[config.mk]
export PLATFORM = ihp-sg13g2
export DESIGN_NAME = ram_port_arbiter
export DESIGN_NICKNAME = d
export VERILOG_FILES = /design/src/rtl/ram_arb_pkg.sv /design/src/rtl/rr_arbiter2.sv /design/src/rtl/ram_port_arbiter.sv
export SDC_FILE = /design/constraint.sdc
export NUM_CORES = 1
export LEC_CHECK = 0
export ABC_CLOCK_PERIOD_IN_PS = 1850
export BUFFER_PORTS_ARGS = -buffer_cell sg13g2_buf_4
export CAP_MARGIN = 20
export CORE_MARGIN = 18
export CORE_UTILIZATION = 37
export CTS_CLUSTER_SIZE = 5
export DETAILED_ROUTE_END_ITERATION = 7
export PLACE_DENSITY = 0.87
export SLEW_MARGIN = 20
export SYNTH_ARGS = -nofsm -noshare
export SYNTH_HDL_FRONTEND = slang
export SYNTH_HIERARCHICAL = 1
export SYNTH_SLANG_ARGS = --single-unit
[constraint.sdc]
create_clock -name clk -period 1.85 [get_ports clk]
set_clock_uncertainty 0.05 [all_clocks]
set_input_delay 0.185 -clock clk [delete_from_list [all_inputs] [get_ports clk]]
set_output_delay 0.185 -clock clk [all_outputs]
set_load 0.02 [all_outputs]
[src/rtl/ram_arb_pkg.sv]
// Shared types for the two-requester RAM port arbiter.
// Requester IDs are one bit wide; the in-flight record tracks the single
// access whose response is due in the next cycle.
package ram_arb_pkg;

    localparam int NUM_REQ = 2;

    typedef logic req_id_t;

    typedef struct packed {
        logic    valid;
        req_id_t owner;
    } inflight_t;

endpackage

[src/rtl/rr_arbiter2.sv]
// Combinational two-way grant.
// With RAM_ARB_ROUND_ROBIN_EN defined, contention goes to the requester that
// did not win last time; otherwise requester 0 always wins contention.
module rr_arbiter2 (
    input  logic valid_0,
    input  logic valid_1,
`ifdef RAM_ARB_ROUND_ROBIN_EN
    input  logic last_grant,
`endif
    output logic grant_any,
    output logic grant_id
);

    // Pick at most one winner from the two pending requests.
    always_comb begin
        grant_any = valid_0 | valid_1;
        grant_id  = 1'b0;
`ifdef RAM_ARB_ROUND_ROBIN_EN
        if (valid_0 && valid_1) begin
            grant_id = ~last_grant;
        end else if (valid_1) begin
            grant_id = 1'b1;
        end
`else
        if (!valid_0 && valid_1) begin
            grant_id = 1'b1;
        end
`endif
    end

endmodule

[src/rtl/ram_port_arbiter.sv]
// Two requesters sharing one single-port RAM with 1-cycle read latency.
// Optional feature macro: RAM_ARB_ROUND_ROBIN_EN (round-robin contention;
// when undefined requester 0 has fixed priority and last_grant is absent).
//
// Handshake: a request transfers on the rising edge where req_valid_n_i and
// req_ready_n_o are both 1. ready is combinational and high only for the
// granted requester; the requester holds addr/wdata/write stable while valid
// is high and not yet accepted. Every accepted request returns exactly one
// rsp_valid_n_o strobe in the following cycle, with no backpressure.
module ram_port_arbiter
    import ram_arb_pkg::*;
#(
    parameter int WORD   = 16,
    parameter int ADDR_W = 8
) (
    input  logic              clk,
    input  logic              rst,

    input  logic              req_valid_0_i,
    output logic              req_ready_0_o,
    input  logic [ADDR_W-1:0] req_addr_0_i,
    input  logic [WORD-1:0]   req_wdata_0_i,
    input  logic              req_write_0_i,
    output logic              rsp_valid_0_o,
    output logic [WORD-1:0]   rsp_rdata_0_o,

    input  logic              req_valid_1_i,
    output logic              req_ready_1_o,
    input  logic [ADDR_W-1:0] req_addr_1_i,
    input  logic [WORD-1:0]   req_wdata_1_i,
    input  logic              req_write_1_i,
    output logic              rsp_valid_1_o,
    output logic [WORD-1:0]   rsp_rdata_1_o,

    output logic              ram_en_o,
    output logic [ADDR_W-1:0] ram_addr_o,
    output logic [WORD-1:0]   ram_data_o,
    output logic              ram_write_o,
    input  logic [WORD-1:0]   ram_data_i
);

    logic      arb_valid_0;
    logic      arb_valid_1;
    logic      grant_any;
    req_id_t   grant_id;
    inflight_t inflight;

    // Requests are invisible to the arbiter while reset is held.
    assign arb_valid_0 = req_valid_0_i & ~rst;
    assign arb_valid_1 = req_valid_1_i & ~rst;

`ifdef RAM_ARB_ROUND_ROBIN_EN
    req_id_t last_grant;

    rr_arbiter2 u_arb (
        .valid_0    (arb_valid_0),
        .valid_1    (arb_valid_1),
        .last_grant (last_grant),
        .grant_any  (grant_any),
        .grant_id   (grant_id)
    );

    // Remember the most recent winner; reset to 1 so requester 0 wins first.
    always_ff @(posedge clk) begin
        if (rst) begin
            last_grant <= 1'b1;
        end else if (grant_any) begin
            last_grant <= grant_id;
        end
    end
`else
    rr_arbiter2 u_arb (
        .valid_0    (arb_valid_0),
        .valid_1    (arb_valid_1),
        .grant_any  (grant_any),
        .grant_id   (grant_id)
    );
`endif

    assign req_ready_0_o = grant_any & (grant_id == 1'b0);
    assign req_ready_1_o = grant_any & (grant_id == 1'b1);

    // Steer the granted request onto the RAM port; idle port drives zeros.
    always_comb begin
        ram_en_o    = 1'b0;
        ram_addr_o  = '0;
        ram_data_o  = '0;
        ram_write_o = 1'b0;
        if (grant_any) begin
            ram_en_o = 1'b1;
            if (grant_id == 1'b0) begin
                ram_addr_o  = req_addr_0_i;
                ram_data_o  = req_wdata_0_i;
                ram_write_o = req_write_0_i;
            end else begin
                ram_addr_o  = req_addr_1_i;
                ram_data_o  = req_wdata_1_i;
                ram_write_o = req_write_1_i;
            end
        end
    end

    // One-deep in-flight record: overwritten every cycle, so grants can
    // issue back to back while the previous response drains.
    always_ff @(posedge clk) begin
        if (rst) begin
            inflight <= '0;
        end else begin
            inflight <= '{valid: grant_any, owner: grant_id};
        end
    end

    // Response strobes; reset squashes a pending response immediately.
    assign rsp_valid_0_o = inflight.valid & (inflight.owner == 1'b0) & ~rst;
    assign rsp_valid_1_o = inflight.valid & (inflight.owner == 1'b1) & ~rst;
    assign rsp_rdata_0_o = rsp_valid_0_o ? ram_data_i : '0;
    assign rsp_rdata_1_o = rsp_valid_1_o ? ram_data_i : '0;

endmodule

# Word-level counts from Yosys, hierarchy flattened
# Index checks and enable logic that the tools add are counted.
[word_totals]
register_bits = 2
inputBits = 70
out_inout_bits = 62
word_cells = 26
[classes]
n_mux = 10
bitwise_logic = 12
n_reduce_logical = 2
[op_table]
columns = ["cell", "count"]
rows = [
  ["$mux 16", 4],
  ["$mux 8", 2],
  ["$and 1x1->1", 8],
  ["$mux 1", 4],
  ["$not 1->1", 3],
  ["$logic_and 1x1->1", 1],
  ["$logic_not 1->1", 1],
  ["$or 1x1->1", 1],
]

# Depth between registers and ports, before layout
# Gate-level depths: netlist of run 1.
[depth]
depth_word = 7
ltp_mapped = 6
ltp_nobuf = 4

# Cells and area by module
# Netlist of run 1, hierarchy kept.
[by_module_without_submodules]
columns = ["mod", "instances", "cells_each", "area_each_um2", "seq_area_each_um2"]
rows = [
  ["ram_port_arbiter", 1, 123, 1538.6, 98.0],
  ["rr_arbiter2", 1, 2, 18.1, 0.0],
]

# Worst setup path after synthesis of run 1
# No wires, ideal clock.
[synth_path]
path_type = "input to output"
start = "in req_valid_1_i"
end = "out ram_data_o[10]"
t_arrival_ps = 923
t_required_ps = 1615
setup_slack_ps = 692
stages = 6
n_path_buf = 2
cell_sequence = "nor2b_1 nor2b_1 buf_16 buf_16 mux2_1 and2_1"
[synth_between]
elab_chain_len = 5
elab_cells_between_ends = 6
classes_between = "mux: 3; bitwise: 2; reduce/logical: 1"
[synth_lines]
columns = ["element", "line_no", "text"]
rows = [
  ["start: declaration", "ram_port_arbiter.sv:27", "input logic req_valid_1_i,"],
  ["$and 1x1->1", "ram_port_arbiter.sv:50", "assign arb_valid_1 = req_valid_1_i & ~rst;"],
  ["$logic_and 1x1->1", "rr_arbiter2.sv:25", "if (!valid_0 && valid_1) begin"],
  ["$mux 1", "rr_arbiter2.sv:25", ""],
  ["via grant_id", "ram_port_arbiter.sv:45", "req_id_t grant_id;"],
  ["$mux 16", "ram_port_arbiter.sv:91", "if (grant_id == 1'b0) begin"],
  ["$mux 16", "ram_port_arbiter.sv:89", "if (grant_any) begin"],
  ["end: declaration", "ram_port_arbiter.sv:37", "output logic [WORD-1:0] ram_data_o,"],
]
# The timed path passes the listed nets, and every way through them passes these cells.

# Final worst setup path of run 1
[layout_path]
start = "in req_valid_1_i"
end = "out ram_addr_o[0]"
[layout_between]
elab_chain_len = 5
elab_cells_between_ends = 6
classes_between = "mux: 3; bitwise: 2; reduce/logical: 1"
[layout_lines]
columns = ["element", "line_no", "text"]
rows = [
  ["$and 1x1->1", "ram_port_arbiter.sv:50", ""],
  ["via arb_valid_1", "ram_port_arbiter.sv:43", "logic arb_valid_1;"],
  ["$logic_and 1x1->1", "rr_arbiter2.sv:25", ""],
  ["$mux 1", "rr_arbiter2.sv:25", ""],
  ["via grant_id", "ram_port_arbiter.sv:45", ""],
  ["$mux 8", "ram_port_arbiter.sv:91", ""],
  ["$mux 8", "ram_port_arbiter.sv:89", ""],
  ["end: declaration", "ram_port_arbiter.sv:36", "output logic [ADDR_W-1:0] ram_addr_o,"],
]
# The timed path passes the listed nets, and every way through them passes these cells.

==> flow_summary.ini, run 1 <==
[yosys]
yosysSeqAreaShare = 0.0629
syn_area_per_cell_um2 = 12.5
synthDistinctLibCells = 17
synth-xor-area-share = 0
muxShareOfSynthArea = 0.291
syn_area_um2 = 1560
synth_comb_area_leader = simple AND/OR/NAND/NOR gates
synth_seq_cells = 2
synth_cells = 125
yosysWarnings = 4
synthSimpleGateAreaFrac = 0.400
synth_compound_area_frac = 0

[min_path]
hold_path_depth = 2
hold_path_class = input pin to flop

[cells_and_area]
largestRegisters = inflight: 2 flops
syn_to_final_growth_pct = 113
final_cell_mix = buf_4 (131), and2_1 (26), mux2_1 (25)
nets = 334
regArea_um2 = 98.0
fillerInstances = 126
multi_input_area_um2 = 1080
drive_gt1_frac = 0.546
top_register = inflight
final_common_cell = buf_4
largest_reg_flops = 2
diodes = 0

[global_route]
grt_remaining_overflow = 0
grt_max_degree = 9
grt_pass1_vias = 1353
grt_usage = 0.100
antenna_found_initial = 0
grt_pass1_wl_mm = 10.9

[timing]
rsz0062_at_grt = false
min_period_ps = 1410
drv_fanout = 0
final-max-slew-violation-count = 0
finalSetupTns_ps = 0
worstMarginPinSlew_ps = 254
hold_viol = 0
layout_worst_path_cycle_share = 0.761
setup_viol = 0
max_freq_mhz = 710
relSlewSlack = 0.899

[clock_tree]
cts_inserted_buffers = 3
ctsHtreeMaxLevel = 1
cts_resized = 0
clk_root_buffer_cell = buf_2
cts_sinks = 2
postCtsSetupBuffers = 0
clk_pin_slew_ps = 20
cts.hold.buffers_added = 0
cts_tree = done
clockBufferDepth = 2

[route]
antenna_left = 0
drt_iter0_drc = 41
dr_wl_metal3_mm = 3.53
first_pass_iters = 4
dr_wl_metal4_um = 138
wl_metal2_mm = 3.74
routed_wl_mm = 7.42
vias = 1312
drc = 0
wl_per_cell_um = 28.3
routed_via_density = 5.01

[critical_path]
cp-start-kind = input pin
critPathMaxFanout = 8
crit_cells = 7
critPathCaptureType = primary output
slowest_delay_ps = 230
cp.arrival_ps = 1170
crit_chain = buf_4 -> nor2b_1 -> nor2b_1 -> buf_1 -> mux2_1 -> and2_1 -> buf_4
path_buf_inv = 3
crit_required_ps = 1620
cp_slowest_cell = buf_1
path_delay_family = simple AND/OR/NAND/NOR gates
crit_type = input pin to primary output

[place]
gp_congestion = 0.631
dp_hpwl_mm = 6.79
port_buffers = 131

[power]
power.total_uw = 382
ir_worst_vdd_v = 0.00153
power_density_nw_per_um2 = 115
total_leakage_power_nw = 85.1

[floorplan]
rows = 16
core_um2 = 3890
die_w_um = 101
die_y_um = 101
io_pins = 132
start_util = 0.400
taps = 0
die_area_um2 = 10200

[flow_run]
drv_cap = 0

[run_status]
outcome = complete, no violations
[report_power, final]
group	internal (mW)	switching [mW]
registers	0.0609	0.000841
clock network	0.0314	0.0149
logic	0.166	0.107
total	0.259	0.123
[final cells by class]
cell class                      instances  share of cell area
Sequential cell                         2              0.0296
Multi-Input combinational cell         93               0.325
Tie cell                                2             0.00438
Inverter                               17              0.0279
Clock buffer                            3             0.00822
Timing Repair Buffer                  145               0.605
[per-layer routing]
layer,share of wire,vias to the layer above,global-route usage
Metal1,-,664,-
Metal2,0.50,613,0.253
Metal3,0.48,35,0.159
Metal4,0.019,0,0.000940
Metal5,0,-,0
[Yosys cell counts]
cell type	instances	area (um2)
nand3b_1	1	12.7
or2_1	1	9.07
tiehi	1	7.26
and2_1	26	236
dfrbpq_1	2	98.0
nor2b_1	6	54.4
buf_1	1	7.26
nand2b_1	1	9.07
buf_16	4	181
mux2_1	25	454
buf_4	3	43.5
nor2_2	9	98.0
buf_8	1	23.6
nor3_1	16	145
nor2_1	8	58.1
buf_2	3	27.2
inv_1	17	92.5
[cells by family (layout without fill, tap and decap cells)]
logic type / count (synthesis) / count (layout)
flip-flops: 2 / 2
multiplexers: 25 / 25
other: 1 / 2
AND/OR/NAND/NOR: 68 / 68
buffers and inverters: 29 / 165
[path summary, 6_finish.rpt]
kind	start	endpoint	slack, ps
worst max-delay path	req_valid_1_i	ram_addr_o[0]	440
worst min-delay path	rst	inflight[0]	150
[per-stage QoR]
step | util | hold WS, ps | area [um2] | worst slack (ps) | cells
2_1_floorplan | - | 188 | 1560 | 692 | 126
3_3_place_gp | 0.844 | 279 | 3280 | 496 | 259
3_5_place_dp | 0.844 | 282 | 3280 | 453 | 259
4_1_cts | 0.851 | 144 | 3310 | 446 | 262
5_1_grt | 0.851 | 146 | 3310 | 348 | 262
6_report | 0.851 | 147 | 3310 | 442 | 262
(Power assumes the default switching activity.)
==> inputs of run 2 (changes only) <==
--- a/config.mk
+++ b/config.mk
@@ -5,14 +5,14 @@
 export SDC_FILE = /design/constraint.sdc
 export NUM_CORES = 1
 export LEC_CHECK = 0
-export ABC_CLOCK_PERIOD_IN_PS = 1850
+export ABC_CLOCK_PERIOD_IN_PS = 1300
 export BUFFER_PORTS_ARGS = -buffer_cell sg13g2_buf_4
 export CAP_MARGIN = 20
 export CORE_MARGIN = 18
-export CORE_UTILIZATION = 37
+export CORE_UTILIZATION = 35
 export CTS_CLUSTER_SIZE = 5
 export DETAILED_ROUTE_END_ITERATION = 7
-export PLACE_DENSITY = 0.87
+export PLACE_DENSITY = 0.83
 export SLEW_MARGIN = 20
 export SYNTH_ARGS = -nofsm -noshare
 export SYNTH_HDL_FRONTEND = slang
==> constraint.sdc (replaced) <==
create_clock -name clk -period 1.3 [get_ports clk]
set_clock_uncertainty 0.05 [all_clocks]
set_input_delay 0.13 -clock clk [delete_from_list [all_inputs] [get_ports clk]]
set_output_delay 0.13 -clock clk [all_outputs]
set_load 0.02 [all_outputs]
==> run 2 against run 1 <==
  * Cell count rose by 0.76%
  * Highest routed layer unchanged
  * Sequential share of layout area fell by 0.053 points
  * Worst hold slack worse by 53 ps
  * First-iteration DRC count increased by 56%
  * Clock power increased by 49%
  * Sequential cell count did not move
  * Largest power group unchanged
==> flow_summary.ini, run 2 (synthesis gave the netlist of run 1 again) <==
[power]
power.switching_uw = 173
internal-power_uw = 376
p_comb_frac = 0.714
seq_power_share = 0.161
power_frac_clock = 0.126
ir_worst_vdd_v = 0.00146
power.total_uw = 549
power_density_nw_per_um2 = 163
swShare = 0.315
total_leakage_power_nw = 97.7

[route]
drc = 0
routed_via_density = 4.53
vias = 1197
first_pass_iters = 4
wl_per_cell_um = 26.0
drt_iter0_drc = 64
routed_wl_mm = 6.87
antenna_left = 0

[timing]
setup_viol = 0
rsz0062_at_grt = false
min_period_ps = 1200
drv_fanout = 0
hold_viol = 0
relSlewSlack = 0.911
max_freq_mhz = 833
worstMarginPinSlew_ps = 224
finalSetupTns_ps = 0
final-max-slew-violation-count = 0
layout_worst_path_cycle_share = 0.923

[floorplan]
io_pins = 132
core_um2 = 4260
start_util = 0.366
die_y_um = 103
rows = 17
die_w_um = 103
die_area_um2 = 10500
taps = 0

[cells_and_area]
drive_gt1_frac = 0.561
syn_to_final_growth_pct = 117
final_cell_mix = buf_4 (132), and2_1 (26), mux2_1 (25)
nets = 336
final_common_cell = buf_4
fillerInstances = 197
largest_reg_flops = 2
diodes = 0
largestRegisters = inflight: 2 flops
top_register = inflight

[clock_tree]
cts_sinks = 2
cts_resized = 0
postCtsSetupBuffers = 0
cts.hold.buffers_added = 0
cts_inserted_buffers = 3
clockBufferDepth = 2
clk_pin_slew_ps = 30
ctsHtreeMaxLevel = 1
clk_root_buffer_cell = buf_2
cts_tree = done

[critical_path]
crit_chain = buf_4 -> nor2b_1 -> nor2b_2 -> buf_8 -> buf_4 -> mux2_1 -> and2_1 -> buf_4
path_buf_inv = 4
crit_required_ps = 1120
critPathMaxFanout = 8
crit_type = input pin to primary output
slowest_delay_ps = 170
cp_slowest_cell = mux2_1
critPathCaptureType = primary output
cp.arrival_ps = 1020
cp-start-kind = input pin
crit_top_cell = buf_4
path_delay_family = buffers and inverters

[flow_run]
drv_cap = 0

[global_route]
grt_remaining_overflow = 0
grt_usage = 0.0906
grt_pass1_vias = 1290
grt_max_degree = 9
antenna_found_initial = 0
grt_pass1_wl_mm = 10.1

[min_path]
hp-start = rst
hold_path_class = input pin to flop
hold_path_depth = 2
worstHoldEndpoint = inflight[0]

[run_status]
outcome = complete, no violations

[place]
port_buffers = 131
dp_hpwl_mm = 6.35
gp_congestion = 0.629
run 2: final cells by class:
class	instances	area (um2)	area share
clock buffers	3	27.2	0.00807
inverters	17	92.5	0.0274
multi-input cells	93	1080	0.320
flip-flops and latches	2	98.0	0.0291
tie cells	2	14.5	0.00431
repair buffers	147	2060	0.611
run 2: worst max path at each step:
stage,from,end,slack [ps],cells past startpoint
after floorplan,req_valid_1_i,ram_data_o[10],250,6
after global placement,req_valid_1_i,ram_data_o[15],80,8
after CTS,req_valid_1_i,ram_data_o[15],30,8
final,req_valid_1_i,ram_data_o[11],100,8
after global routing,req_valid_1_i,ram_data_o[5],30,8
after detailed placement,req_valid_1_i,ram_write_o,30,8
run 2: metal layers:
metal / vias up / GRT usage / routed length (um)
Metal2: 519 / 0.229 / 3620
Metal4: 0 / 0 / 40
Metal1: 670 / - / -
Metal3: 8 / 0.145 / 3210
Metal5: - / 0 / 0
run 2: stage by stage:
step	setup slack (ps)	utilization	cell area, um2	std cells	hold slack [ps]
6_report	99.9	0.792	3370	264	94.5
5_1_grt	33.3	0.792	3370	264	94.8
4_1_cts	26.1	0.791	3370	264	90.1
3_5_place_dp	32.8	0.784	3340	261	230
3_3_place_gp	79.3	0.784	3340	261	227
2_1_floorplan	252	-	1560	126	133
run 2: power groups by stage:
| stage | combinational (mW) | sequential, mW | clock (mW) |
|---|---|---|---|
| floorplan | 0.184 | 0.0880 | 0 |
| global placement | 0.382 | 0.0888 | 0 |
| detailed placement | 0.392 | 0.0889 | 0 |
| CTS | 0.393 | 0.0883 | 0.0710 |
| global route | 0.416 | 0.0885 | 0.0785 |
| finish | 0.392 | 0.0884 | 0.0690 |
